## src/rtl/hififo_tpc_writer.sv

```systemverilog
// hififo_tpc_writer: to-PC DMA write engine.
// Splits a host buffer request into PCIe Memory Write TLPs. Each TLP payload is
// bounded by MAX_PAYLOAD_QW, the words still owed, and the 4 KB page boundary.
// Payload words come from a first-word-fall-through FIFO and leave as header
// and data beats on a valid/ready stream.
module hififo_tpc_writer #(
    parameter int MAX_PAYLOAD_QW = 16,
    parameter int LEVEL_W        = 10
) (
    input  logic               clock,
    input  logic               reset,
    input  logic [15:0]        pci_id,
    output logic [31:0]        status,
    input  logic               r_valid,
    input  logic [60:0]        r_addr,
    input  logic [18:0]        r_count,
    output logic               r_ready,
    output logic               r_done,
    output logic               wr_valid,
    input  logic               wr_ready,
    output logic [63:0]        wr_data,
    output logic               wr_last,
    output logic               wr_half,
    input  logic [63:0]        i_data,
    input  logic [LEVEL_W-1:0] i_level,
    output logic               i_read
);

    typedef enum logic [2:0] {S_IDLE, S_WAIT, S_H0, S_H1, S_DATA} state_t;

    state_t      r_state;
    logic [60:0] r_cur_addr;      // next TLP address, 8-byte units
    logic [18:0] r_cur_count;     // words still to send
    logic [18:0] r_beat;          // data beat index within the TLP
    logic [31:0] r_hold;          // upper half of the previous word (32-bit mode)
    logic [31:0] r_status;
    logic        r_done_pulse;
    logic        r_wr_valid;
    logic        r_wr_last;
    logic        r_wr_half;

    logic [9:0]  w_room;
    logic [18:0] w_lim;
    logic [18:0] w_n;
    logic [18:0] w_last_idx;
    logic [9:0]  w_len_dw;
    logic        w_is64;
    logic [63:0] w_byte_addr;
    logic        w_accept;
    logic        w_level_ok;
    logic [63:0] w_hdr0;
    logic [63:0] w_wr_data;

    // Byte swap within a 32-bit lane.
    function automatic logic [31:0] es(input logic [31:0] x);
        return {x[7:0], x[15:8], x[23:16], x[31:24]};
    endfunction

    // Payload size: the smallest of max payload, remaining words and room left in the 4 KB page.
    // Address and count only change at the end of a TLP, so n is stable for the whole packet.
    assign w_room      = 10'd512 - {1'b0, r_cur_addr[8:0]};
    assign w_lim       = (r_cur_count < 19'(MAX_PAYLOAD_QW)) ? r_cur_count : 19'(MAX_PAYLOAD_QW);
    assign w_n         = (w_lim < {9'd0, w_room}) ? w_lim : {9'd0, w_room};
    assign w_last_idx  = w_n - 19'd1;
    assign w_len_dw    = {w_n[8:0], 1'b0};
    assign w_is64      = |r_cur_addr[60:29];
    assign w_byte_addr = {r_cur_addr, 3'b000};
    assign w_accept    = r_wr_valid && wr_ready;
    assign w_level_ok  = 32'(i_level) >= 32'(w_n);
    assign w_hdr0      = {pci_id, 8'h00, 8'hFF, 2'b01, w_is64, 19'd0, w_len_dw};

    // Beat payload is formed from the FIFO head, which only moves on a pop,
    // so the beat holds steady while the arbiter stalls.
    always_comb begin
        w_wr_data = '0;
        case (r_state)
            S_H0: w_wr_data = w_hdr0;
            S_H1: begin
                if (w_is64)
                    w_wr_data = {w_byte_addr[31:0], w_byte_addr[63:32]};
                else
                    w_wr_data = {es(i_data[31:0]), w_byte_addr[31:0]};
            end
            S_DATA: begin
                if (w_is64)
                    w_wr_data = {es(i_data[63:32]), es(i_data[31:0])};
                else if (r_beat == w_last_idx)
                    w_wr_data = {32'h0, es(r_hold)};
                else
                    w_wr_data = {es(i_data[31:0]), es(r_hold)};
            end
            default: w_wr_data = '0;
        endcase
    end

    // Pop on every accepted beat that consumes a FIFO word: H1 in 32-bit mode,
    // every data beat in 64-bit mode, all but the trailing half beat in 32-bit mode.
    assign i_read = w_accept &&
                    ((r_state == S_H1 && !w_is64) ||
                     (r_state == S_DATA && (w_is64 || r_beat != w_last_idx)));

    // Request intake, packet sequencing and registered stream controls.
    always_ff @(posedge clock) begin
        if (reset) begin
            r_state      <= S_IDLE;
            r_cur_addr   <= '0;
            r_cur_count  <= '0;
            r_beat       <= '0;
            r_hold       <= '0;
            r_status     <= '0;
            r_done_pulse <= 1'b0;
            r_wr_valid   <= 1'b0;
            r_wr_last    <= 1'b0;
            r_wr_half    <= 1'b0;
        end else begin
            r_done_pulse <= 1'b0;
            if (i_read)
                r_status <= r_status + 32'd8;
            if (r_valid && r_ready) begin
                r_cur_addr  <= r_addr;
                r_cur_count <= r_count;
            end
            case (r_state)
                S_IDLE: begin
                    if (r_cur_count != 19'd0)
                        r_state <= S_WAIT;
                end
                S_WAIT: begin
                    // Wait for the whole payload so the packet never starves mid-stream.
                    if (w_level_ok) begin
                        r_state    <= S_H0;
                        r_wr_valid <= 1'b1;
                    end
                end
                S_H0: begin
                    if (w_accept)
                        r_state <= S_H1;
                end
                S_H1: begin
                    if (w_accept) begin
                        r_state <= S_DATA;
                        r_beat  <= '0;
                        if (!w_is64)
                            r_hold <= i_data[63:32];
                        if (w_n == 19'd1) begin
                            r_wr_last <= 1'b1;
                            r_wr_half <= !w_is64;
                        end
                    end
                end
                S_DATA: begin
                    if (w_accept) begin
                        if (r_beat == w_last_idx) begin
                            r_wr_valid  <= 1'b0;
                            r_wr_last   <= 1'b0;
                            r_wr_half   <= 1'b0;
                            r_cur_addr  <= r_cur_addr + 61'(w_n);
                            r_cur_count <= r_cur_count - w_n;
                            if (r_cur_count == w_n) begin
                                r_state      <= S_IDLE;
                                r_done_pulse <= 1'b1;
                            end else begin
                                r_state <= S_WAIT;
                            end
                        end else begin
                            r_beat <= r_beat + 19'd1;
                            if (!w_is64)
                                r_hold <= i_data[63:32];
                            if (r_beat + 19'd1 == w_last_idx) begin
                                r_wr_last <= 1'b1;
                                r_wr_half <= !w_is64;
                            end
                        end
                    end
                end
                default: r_state <= S_IDLE;
            endcase
        end
    end

    assign r_ready  = (r_state == S_IDLE) && (r_cur_count == 19'd0);
    assign r_done   = r_done_pulse;
    assign status   = r_status;
    assign wr_valid = r_wr_valid;
    assign wr_last  = r_wr_last;
    assign wr_half  = r_wr_half;
    assign wr_data  = w_wr_data;

endmodule

```

## config.mk

```make
export PLATFORM = asap7
export DESIGN_NAME = hififo_tpc_writer
export DESIGN_NICKNAME = d
export VERILOG_FILES = /design/src/rtl/hififo_tpc_writer.sv
export SDC_FILE = /design/constraint.sdc
export NUM_CORES = 1
export LEC_CHECK = 0
export BUFFER_PORTS_ARGS = -buffer_cell BUFx4_ASAP7_75t_R
export CORE_MARGIN = 1.2
export CORE_UTILIZATION = 56
export CORNER = TC
export CTS_BUF_LIST = BUFx16f_ASAP7_75t_R
export CTS_CLUSTER_DIAMETER = 50
export CTS_CLUSTER_SIZE = 24
export DETAILED_ROUTE_END_ITERATION = 8
export HOLD_SLACK_MARGIN = 2.0
export PLACE_DENSITY = 0.79
export SLEW_MARGIN = 20
export SYNTH_ARGS = -nofsm -noshare
export SYNTH_HDL_FRONTEND = slang
export SYNTH_SLANG_ARGS = --single-unit
```

## constraint.sdc

```tcl
# times in ps, capacitances in fF
create_clock -name clock -period 910 [get_ports clock]
set_input_delay 136.5 -clock clock [delete_from_list [all_inputs] [get_ports clock]]
set_output_delay 136.5 -clock clock [all_outputs]
set_load 1 [all_outputs]
```

# Word level (Yosys, flattened, before mapping)
# Cells that the tools add are included.
# word_totals
register_bits	170
in_bits	174
out_inout_bits	102
# classes
n_addsub	6
magnitude_cmp	3
eq_ne	18
n_mux	48
bitwise	3
n_reduce_logical	20
# ops
cell	count
61-bit two-way mux	4
64-bit two-way mux	3
64-bit one-hot mux with 3 select lines	1
19-bit two-way mux	9
32-bit two-way mux	4
32-bit one-hot mux with 2 select lines	1
61-bit by 19-bit adder with 61-bit output	1
19-bit == test	3
19-bit one-hot mux with 2 select lines	1
32-bit by 4-bit adder with 32-bit output, second input constant	1
32-bit OR reduction	1
19-bit by 1-bit adder with 19-bit output, second input constant	1
19-bit by 1-bit == test with 1-bit output, second input constant	1
10-bit by 19-bit >= comparator with 1-bit output	1
19-bit logical NOT	1
19-bit by 10-bit less-than comparator with 1-bit output	1
19-bit by 5-bit less-than comparator with 1-bit output, second input constant	1
19-bit != test	1
19-bit nonzero test	1
19-bit by 1-bit subtractor with 19-bit output, second input constant	1
19-bit subtractor	1
3-bit two-way mux	6
1-bit two-way mux	15
3-bit one-hot mux with 5 select lines	1
18 further kinds	37

# Depth between registers and ports, before layout
# Gate-level depths: netlist of run 1.
# depth
ltp_word	10
mapped_depth	18
depth_no_buf	15

# Worst setup path before layout of run 1
# Ideal clock, no wire load.
# synth_timing
path_type	register to output
from	register r_cur_addr[1]
to	output port wr_data[42]
t_arrival_ps	570.8
slack_ps	202.7
path_stages_with_launch	16
n_path_buf	3
path_cell_list	DFFHQNx1 > BUFx3 > AND3x2 > XNOR2x1 > OA211x2 > OA21x2 > AO21x2 > AO21x1 > BUFx3 > OR4x1 > AO22x1 > OR4x1 > AND2x4 > OA21x2 > BUFx6f > AO222x2
# synth_between
elab_chain_cells	8
# synth_rtl
element	line	rtl
start, declared	32	logic [60:0] r_cur_addr;
start signal, assigned	120	r_cur_addr <= r_addr;
start signal, assigned	157	r_cur_addr <= r_cur_addr + 61'(w_n);
10-bit by 9-bit subtractor with 10-bit output *	61	assign w_room = 10'd512 - {1'b0, r_cur_addr[8:0]};
19-bit by 10-bit less-than comparator with 1-bit output	63	assign w_n = (w_lim < {9'd0, w_room}) ? w_lim : {9'd0, w_room};
19-bit two-way mux *	63	
19-bit by 1-bit subtractor with 19-bit output *	64	assign w_last_idx = w_n - 19'd1;
19-bit == test *	87	else if (r_beat == w_last_idx)
64-bit two-way mux *	87	
64-bit two-way mux *	85	if (w_is64)
64-bit one-hot mux with 3 select lines *	76	case (r_state)
end, declared	21	output logic [63:0] wr_data,
# Mark *: on every way between the ends. The rest lies on a longest branch, timed or not.

# Worst setup path in the final report of run 1
# layout_timing
from	register r_cur_count[9]
to	output port wr_data[44]
# layout_between
elab_chain_cells	9
# layout_rtl
element	line	rtl
start, declared	33	logic [18:0] r_cur_count;
start signal, assigned	121	r_cur_count <= r_count;
start signal, assigned	158	r_cur_count <= r_cur_count - w_n;
19-bit by 5-bit less-than comparator with 1-bit output	62	assign w_lim = (r_cur_count < 19'(MAX_PAYLOAD_QW)) ? r_cur_count : 19'(MAX_PAYLOAD_QW);
19-bit two-way mux *	62	
19-bit by 10-bit less-than comparator with 1-bit output	63	
19-bit two-way mux *	63	
19-bit by 1-bit subtractor with 19-bit output *	64	
19-bit == test *	87	
64-bit two-way mux *	87	
64-bit two-way mux *	85	
64-bit one-hot mux with 3 select lines *	76	
# Marks and branches as above.

==> impl_metrics.csv, run 1 <==
group,metric,value,unit
run_status,status,"completed",
sta,fmax,1.13,GHz
finish,drive_above_1_share,0.409,
detailed_routing,routed-wl-m3,2810,um
critical_path,regToRegStartpoint,"r_cur_count[9]",
critical_path,critPathMaxStageDelay,73,ps
sta,final-setup-viol-count,0,
synth,synth.avg_cell_area,0.120,um^2
clock_network,root_buffer,"BUFx16f",
global_routing,grt_pass1_vias,15300,
detailed_routing,drt_iter0_markers,572,
run,cap_violations,0,
global_routing,grt_max_degree,87,
sta,slew_headroom,0.182,
finish,antennaDiodeCount,0,
clock_network,path_clk_slew,12,ps
floorplan,core-area,341,um^2
detailed_routing,wl_m4,789,um
clock_network,cts.path.max_buffers,2,
detailed_routing,antenna_left,0,
floorplan,rows,68,
sta,whs,58.9,ps
critical_path,reg2regPathDepth,13,
finish,fillers,1855,
synth,yosys_warnings,1,
sta,fin_ws,25.0,ps
sta,period_needed,885,ps
sta,tightest_slew,262,ps
placement,placed_area,217,um^2
finish,syn2layout_area_growth,15.6,%
synth,synth_ff_type,"DFFHQNx1",
synth,ys_types,50,
finish,fin_nets,1973,
placement,gp_congestion,0.671,
detailed_routing,vias_per_cell,9.04,
floorplan,fp.dieH,21.0,um
placement,hpwlAfterDp,4380,um
floorplan,start_util,0.570,
clock_network,clock_sinks,167,
synth,synthCells,1614,
critical_path,crit_fanout,32,
clock_network,clk_latency,63,ps
floorplan,fp.dieW,21.0,um
hold_path,hold_start,"wr_last",
hold_path,hp-class,"reg2reg",
clock_network,htree_levels,4,
sta,slew_violations,0,
sta,fin_skew,7.09,ps
critical_path,critical_path_arrival,748,ps
floorplan,boundaryPins,276,
critical_path,cp-end-kind,"output port",
power,power_density,6270,nW/um^2
global_routing,grtUsageTotal,0.153,
finish,stdcell_area,225,um^2
critical_path,startpoint_type,"flop",
floorplan,dieArea,442,um^2
hold_path,holdPathStages,1,
power,power_leakage,233,nW
detailed_routing,wire_per_inst,3.00,um
sta,hold_violations,0,
critical_path,reg2reg_slack,174,ps
detailed_routing,wl_m2,1860,um
global_routing,grt_first_pass_wirelength,8500,um
detailed_routing,drc_errors,0,
critical_path,crit_type,"reg2out",
detailed_routing,vias,17600,
critical_path,cp.required,774,ps
synth,ys_seq_elements,167,
clock_network,tritoncts,"done",
sta,finalCritPeriodShare,0.972,
synth,yosysSeqAreaShare,0.250,
placement,port_buffers,272,
critical_path,path_cells,"AND5x2, AND5x2, AO21x2, AO21x1, AOI211x1, AO211x2, OR4x1, AO22x1, OR4x1, AND2x4, OA21x2, AO222x2, BUFx4",
synth,async_flop_share,0,
global_routing,grt_overflow,0,
sta,setup_tns,0,ps
detailed_routing,wl,5830,um
critical_path,r2r_end,"r_cur_addr[31]",
power,peakVddDrop,0.00293,V
clock_network,cts_inserted_buffers,17,
detailed_routing,dr.pass1.iters,7,
placement,pre_cts_slack,74.4,ps
critical_path,cpMaxStageDelayCell,"DFFHQNx1",
hold_path,holdPathEnd,"wr_last",
sta,rsz0062_at_grt,"no",
synth,netlist_area,194,um^2
## worst max-delay path, delay by kind of cell (launching register included)
kind,cells,cell delay (ps)
compound gates,7,319
simple gates,5,248
flops,1,73
buf+inv,1,27
## registers in the layout (all words and copies together) (netlist names)
name and flops:
wr_last 1, r_hold 32, status 29, r_cur_count 19, r_cur_addr 61, r_state 3
wr_half 1, wr_valid 1, r_done 1, r_beat 19
## Yosys cell counts, types with 28 or more instances
master	instances	area (um^2)
AO32x1	45	5.25
OAI21x1	29	3.38
XNOR2x2	37	5.93
AO221x1	28	4.08
OR3x1	67	5.86
BUFx2	102	7.44
INVx1	162	7.09
DFFHQNx1	167	48.7
AND2x2	47	4.11
OR2x2	41	3.59
OA211x2	63	7.35
AND4x1	44	4.49
AOI21x1	65	7.58
NAND2x1	124	10.8
OR4x1	50	5.10
NOR2x1	58	5.07
AND3x1	61	5.34
AO21x1	79	6.91
OA21x2	133	13.6
## cell type report
cell class / count / area [um^2] / area share
Clock buffer: 19 / 6.09 / 0.0271
Clock inverter: 11 / 0.685 / 0.00305
Inverter: 163 / 7.19 / 0.0320
Multi-Input combinational cell: 1152 / 128 / 0.570
Sequential cell: 167 / 48.7 / 0.217
Tap cell: 136 / 3.97 / 0.0176
Tie cell: 3 / 0.131 / 0.000584
Timing Repair Buffer: 293 / 30.0 / 0.133
## power by group
group	internal, mW	leakage [nW]	total [mW]	switching [mW]
Clock	0.146	10.4	0.242	0.0963
Combinational	0.366	186	0.823	0.457
Sequential	0.284	36.8	0.345	0.0612
## cells by family after synthesis
| family | after synthesis | share of synthesized area |
|---|---|---|
| AO/OA/AOI/OAI | 559 | 0.354 |
| XOR/XNOR | 43 | 0.0356 |
| adder cells (fa/ha/maj) | 4 | 0.00345 |
| buffers and inverters | 294 | 0.0909 |
| flip-flops | 167 | 0.250 |
| other | 1 | 0.000225 |
| AND/OR/NAND/NOR | 546 | 0.265 |
## worst max-delay path by stage
stage	start	endpoint	slack, ps	depth (start not counted)
after floorplan	r_cur_addr[1]	wr_data[42]	203	15
after global placement	r_cur_addr[1]	wr_data[44]	83	13
after detailed placement	r_cur_addr[1]	wr_data[44]	74	13
after CTS	r_cur_addr[1]	wr_data[44]	1	13
after global routing	r_cur_count[9]	wr_data[44]	12	13
final	r_cur_count[9]	wr_data[44]	25	13
## timing repair
action / CTS / global route
endpoints found under the setup margin: 0 / 17
setup buffers: 0 / 4
hold buffers: 0 / 0
resized for setup: 0 / 2
## metrics by stage
| stage | utilization | total power, mW | cells |
|---|---|---|---|
| CTS | 0.657 | 1.39 | 1938 |
| finish | 0.659 | 1.41 | 1944 |
| global placement | 0.636 | 1.15 | 1906 |
| floorplan | - | 1.03 | 1616 |
| detailed placement | 0.637 | 1.15 | 1908 |
| global route | 0.659 | 1.44 | 1944 |
## metal layers
| metal | vias up | share of wire | track usage |
|---|---|---|---|
| M4 | 274 | 0.14 | 0.0474 |
| M7 | - | 0 | 0 |
| M2 | 9346 | 0.32 | 0.327 |
| M6 | 4 | 0 | 0 |
| M1 | 6335 | - | - |
| M3 | 1618 | 0.48 | 0.312 |
| M5 | 6 | 0.063 | 0.0588 |
## cell usage in the layout (no fill, tap or decap), types with 18 or more instances in the layout
cell / instances
AND2x2: 47
AND3x1: 61
AND4x1: 44
AO21x1: 79
AO221x1: 28
AO222x2: 25
AO32x1: 45
AOI211x1: 19
AOI21x1: 65
BUFx16f: 19
BUFx4: 272
DFFHQNx1: 165
INVx1: 166
NAND2x1: 124
NOR2x1: 58
OA211x2: 63
OA21x2: 133
OA222x2: 26
OAI21x1: 29
OR2x2: 41
OR3x1: 67
OR4x1: 50
OR5x1: 18
XNOR2x2: 37
No activity file was read; power rests on OpenSTA's default activity.
==> run 2: changes to the inputs <==
ABC_AREA = 1   (was not set)
CTS_CLUSTER_SIZE = not set   (was 24)
PLACE_DENSITY = 0.78   (was 0.79)
==> run 2 against run 1 <==
Total power rose by 25%; synthesized cell count rose by 32%; combinational power rose by 46%; cell count rose by 28%; fmax fell by 0.83%; die area rose by 21%; clock skew rose by 1.5 ps.
==> impl_metrics.csv, run 2 <==
group,metric,value,unit
finish,largest_register_ffs,61,
detailed_routing,dr.pass1.iters,5,
placement,port_buffers,272,
clock_network,cts_inserted_buffers,17,
finish,fillers,2267,
sta,period_needed,892,ps
finish,drive_above_1_share,0.267,
power,internal_power,0.855,mW
synth,yosysSeqAreaShare,0.202,
detailed_routing,drt_iter0_markers,507,
clock_network,root_buffer,"BUFx16f",
finish,fin_nets,2504,
critical_path,crit_fanout,32,
global_routing,grt_first_pass_wirelength,10100,um
finish,multi_input_area,170,um^2
detailed_routing,antenna_left,0,
floorplan,dieArea,536,um^2
critical_path,reg2regPathDepth,24,
detailed_routing,wire_per_inst,2.74,um
finish,syn2layout_area_growth,13.7,%
finish,largest_register,"r_cur_addr",
floorplan,start_util,0.568,
synth,synth.avg_cell_area,0.113,um^2
sta,fmax,1.12,GHz
global_routing,grt_overflow,0,
clock_network,cts.path.max_buffers,2,
clock_network,path_clk_slew,13,ps
sta,fin_skew,8.62,ps
detailed_routing,wl,6830,um
run,cap_violations,0,
critical_path,crit_type,"reg2out",
placement,hpwlAfterDp,5220,um
finish,antennaDiodeCount,0,
synth,ys_seq_elements,167,
critical_path,startpoint_type,"flop",
run_status,status,"completed",
synth,async_flop_share,0,
floorplan,fp.dieH,23.1,um
finish,ff_latch_area,48.7,um^2
critical_path,cp-end-kind,"output port",
sta,slew_headroom,0.134,
synth,synth.most_common_cell,"NAND2x1",
power,power_leakage,275,nW
power,power.share.clock,0.149,
clock_network,cts_hold_buf,0,
detailed_routing,drc_errors,0,
sta,finalCritPeriodShare,0.981,
power,p_switching,0.910,mW
floorplan,boundaryPins,276,
power,p_seq_frac,0.170,
floorplan,rows,76,
sta,final-setup-viol-count,0,
sta,whs,62.5,ps
finish,final_cells,2493,
detailed_routing,vias,20200,
synth,synth_top_area_share,0.202,
power,sw_frac_of_total,0.515,
clock_network,clk_latency,66,ps
synth,yosysTopAreaCell,"DFFHQNx1",
hold_path,hp-class,"reg2reg",
critical_path,critical_path_arrival,756,ps
finish,final_common_cell,"NAND2x1",
synth,synthCells,2130,
sta,tightest_slew,277,ps
clock_network,htree_levels,4,
power,peakVddDrop,0.00485,V
clock_network,tritoncts,"done",
critical_path,cp.required,774,ps
finish,stdcell_area,274,um^2
power,finalPower,1.77,mW
global_routing,grt_max_degree,70,
synth,synth_commonest_cells,"NAND2x1, INVx1, AOI21x1",
finish,final_util,0.645,
synth,yosys_warnings,1,
sta,slew_violations,0,
sta,hold_violations,0,
floorplan,fp.dieW,23.1,um
clock_network,clock_sinks,167,
global_routing,grtUsageTotal,0.150,
synth,synth_ff_type,"DFFHQNx1",
placement,placed_area,264,um^2
hold_path,holdPathStages,1,
global_routing,grt_pass1_vias,17800,
detailed_routing,vias_per_cell,8.11,
synth,netlist_area,241,um^2
power,p_comb_frac,0.682,
placement,gp_congestion,0.625,
power,power_density,6450,nW/um^2
synth,synth.area.top_cells,"DFFHQNx1, NAND2x1, AOI21x1",
synth,ys_types,46,
placement,dp.cells,2445,
floorplan,core-area,424,um^2
finish,layout_common_cells,"NAND2x1, BUFx4, INVx1",
-- run 2: cell types whose count changed in the layout (fill, tap and decap cells not counted), moves of 87 or more --
cell,before,now
AOI21x1,65,214
XOR2x2,4,110
INVx1,166,259
NAND2x1,124,298
AO21x1,79,166
NOR2x1,58,152
OAI21x1,29,146
OA21x2,133,46
-- run 2: final timing paths --
check	slack, ps	start	end
worst max register to register	99	r_cur_addr[1]	r_cur_addr[46]
worst min-delay path	62	wr_valid	wr_valid
worst min register to register	62	wr_valid	wr_valid
worst max-delay path	18	r_cur_count[16]	wr_data[62]
-- run 2: repair_timing --
item,CTS,global route
gates resized for setup,1,5
setup buffers,4,11
gates cloned,0,1
pin swaps,2,3
setup endpoints to repair,17,30
-- run 2: cell type report --
cell class              count  area share
repair buffers            308       0.115
flip-flops and latches    167       0.178
well taps                 152      0.0162
tie cells                   3    0.000479
clock inverters            12     0.00458
inverters                 263      0.0423
clock buffers              20      0.0234
multi-input cells        1568       0.620
-- run 2: metrics by stage --
stage	setup slack (ps)	setup TNS [ps]
final	17.6	0
after floorplan	138	0
after CTS	0.342	0
after global placement	71.5	0
after detailed placement	54.6	0
after global routing	-0.473	-0.473
-- run 2: critical path: stages, from the launching register on --
cell,delay (ps)
DFFHQNx1,65
NAND2x1,33
NOR2x1,24
NAND2x2,21
NOR2x2,26
AOI21x1,22
INVx1,14
NAND2x1,15
OAI21x1,17
AOI21x1,16
BUFx6f,25
OAI21x1,14
NAND2x1,29
BUFx4f,37
INVx1,27
NOR2x1,31
NAND2x2,26
INVx1,29
NAND2x1,16
AOI21x1,16
NAND3x1,15
OAI21x1,16
BUFx6f,36
NOR2x1,23
OR3x1,31
BUFx4,26
-- run 2: per-layer routing --
layer | global-route usage | vias to the layer above | wire length [um]
M1 | - | 7486 | -
M2 | 0.350 | 10900 | 2460
M3 | 0.281 | 1649 | 3110
M4 | 0.0708 | 191 | 1070
M5 | 0.0302 | 0 | 193
M6 | 0 | 0 | 0
M7 | 0 | - | 0
-- run 2: logic make-up after synthesis --
family | share of synthesized area
DFF | 0.202
and+or+nand+nor | 0.327
buffers and inverters | 0.0945
other | 0.000181
adders and majority gates | 0.00224
AOI/OAI and AO/OA | 0.298
xor gates and xnor gates | 0.0767
-- run 2: power groups by stage --
stage | combinational, mW | sequential (mW) | clock [mW]
after floorplan | 1.03 | 0.297 | 0
after global placement | 1.16 | 0.305 | 0
after detailed placement | 1.17 | 0.305 | 0
after CTS | 1.18 | 0.299 | 0.263
after global routing | 1.24 | 0.301 | 0.270
final | 1.20 | 0.299 | 0.263
==> run 3: changes to the inputs <==
CTS_BUF_LIST = BUFx4_ASAP7_75t_R BUFx8_ASAP7_75t_R BUFx16f_ASAP7_75t_R   (was BUFx16f_ASAP7_75t_R)
PLACE_DENSITY = 0.83   (was 0.78)
==> run 3 against run 2 <==
Cell count rose by 1.6%; combinational power up 3%; utilization rose by 0.96 points; clock power fell by 2%; die area stayed put; fmax up 0.20%; setup slack better by 1.8 ps; critical endpoint is now wr_data[53]; non-clock buffer count grew 42.
==> impl_metrics.csv, run 3 (synthesis gave the netlist of run 2 again) <==
group,metric,value,unit
run_status,status,"completed",
sta,slew_headroom,0.0337,
clock_network,cts_inserted_buffers,17,
clock_network,path_clk_slew,16,ps
floorplan,fp.dieW,23.1,um
critical_path,cp.required,774,ps
floorplan,core-area,424,um^2
finish,final_cells,2534,
floorplan,fp.dieH,23.1,um
detailed_routing,antenna_left,0,
floorplan,dieArea,536,um^2
floorplan,start_util,0.568,
sta,slew_violations,0,
sta,fin_ws,19.4,ps
critical_path,crit_type,"reg2out",
global_routing,grtUsageTotal,0.148,
clock_network,clk_latency,118,ps
finish,syn2layout_area_growth,15.3,%
finish,layout_common_cells,"NAND2x1, BUFx4, INVx1",
sta,finalCritPeriodShare,0.979,
power,power_leakage,284,nW
finish,fin_nets,2545,
power,p_switching,0.911,mW
floorplan,rows,76,
global_routing,grt_pass1_vias,18000,
detailed_routing,wl,6790,um
critical_path,cp-end-kind,"output port",
sta,fin_skew,16.5,ps
sta,hold_violations,0,
detailed_routing,dr.pass1.iters,4,
global_routing,grt_first_pass_wirelength,10000,um
power,p_comb_frac,0.691,
detailed_routing,vias,20400,
placement,pre_cts_slack,55.0,ps
finish,final_util,0.655,
sta,final-setup-viol-count,0,
power,peakVddDrop,0.00299,V
sta,fmax,1.12,GHz
sta,period_needed,891,ps
run,cap_violations,0,
global_routing,grt_max_degree,102,
power,p_seq_frac,0.166,
clock_network,root_buffer,"BUFx4",
hold_path,hp-class,"in2reg",
finish,drive_above_1_share,0.286,
critical_path,crit_fanout,8,
sta,whs,53.6,ps
detailed_routing,wire_per_inst,2.68,um
power,sw_frac_of_total,0.508,
finish,antennaDiodeCount,0,
floorplan,boundaryPins,276,
sta,tightest_slew,309,ps
finish,largest_register,"r_cur_addr",
power,internal_power,0.884,mW
critical_path,startpoint_type,"flop",
clock_network,clock_sinks,167,
clock_network,cts.path.max_buffers,2,
finish,largest_register_ffs,61,
detailed_routing,drt_iter0_markers,428,
finish,final_common_cell,"NAND2x1",
clock_network,tritoncts,"done",
global_routing,grt_overflow,0,
detailed_routing,drc_errors,0,
detailed_routing,vias_per_cell,8.05,
placement,placed_area,264,um^2
power,power.share.clock,0.143,
power,power_density,6460,nW/um^2
critical_path,critical_path_arrival,754,ps
placement,gp_congestion,0.632,
finish,stdcell_area,278,um^2
placement,port_buffers,272,
placement,hpwlAfterDp,5140,um
clock_network,htree_levels,4,
placement,dp.cells,2445,
run 3: cell count changes in the layout (fill, tap and decap cells not counted), sizes merged:
cell	change
BUF	+49
CKINVDC	-1
INV	-6
OAI21	-1
run 3: power by group through the flow:
stage / Clock, mW / Combinational (mW) / Sequential [mW]
global route: 0.264 / 1.28 / 0.299
detailed placement: 0 / 1.16 / 0.305
floorplan: 0 / 1.03 / 0.297
finish: 0.257 / 1.24 / 0.298
CTS: 0.257 / 1.18 / 0.298
global placement: 0 / 1.15 / 0.305
run 3: layout make-up:
class                   instances  area (um^2)
clock buffers                  27         6.84
clock inverters                 5        0.394
fillers                      2113          146
inverters                     263         11.7
multi-input cells            1567          170
flip-flops and latches        167         48.7
well taps                     152         4.43
tie cells                       3        0.131
repair buffers                350         35.5
run 3: per-layer routing:
metal / vias to the layer above / routed length, um / GRT usage
M1: 7566 / - / -
M2: 10800 / 2330 / 0.338
M3: 1816 / 3070 / 0.276
M4: 220 / 1130 / 0.0718
M5: 0 / 256 / 0.0384
M6: 0 / 0 / 0
M7: - / 0 / 0
run 3: path summary, 6_finish.rpt:
check,startpoint,to,slack (ps),cells after the start
min reg2reg,wr_valid,wr_valid,61,1
min,r_addr[2],r_cur_addr[2],54,3
max,r_cur_count[16],wr_data[53],19,22
max reg2reg,r_cur_count[16],r_cur_addr[18],136,25
run 3: critical path, cell delays in order, from the launching register on:
cell and delay (ps):
DFFHQNx1 67, NAND2x1 32, NOR2x1 22, NAND2x2 23
NOR2x2 25, AOI21x1 24, OAI21x1 15, AOI21x1 15
OAI21x1 23, BUFx6f 28, NAND2x1 18, NAND2x2 20
NAND3x2 33, NOR2x2 32, XOR2x2 46, NAND2x1 18
NOR2x1 20, NAND2x2 14, OAI21x1 40, BUFx6f 36
NOR2x1 13, OR3x1 30, BUFx4 27
run 3: repair_timing:
item,CTS,global route
setup buffers,13,42
pin swaps,5,27
hold buffers,0,0
gates resized for setup,10,18
hold endpoints to repair,0,0
cloned,0,2
setup endpoints to repair,33,33
run 3: metrics by stage:
stage	power (mW)	TNS [ps]
3_3_place_gp	1.46	0
6_report	1.80	0
2_1_floorplan	1.32	0
5_1_grt	1.84	-50.8
3_5_place_dp	1.47	0
4_1_cts	1.74	0
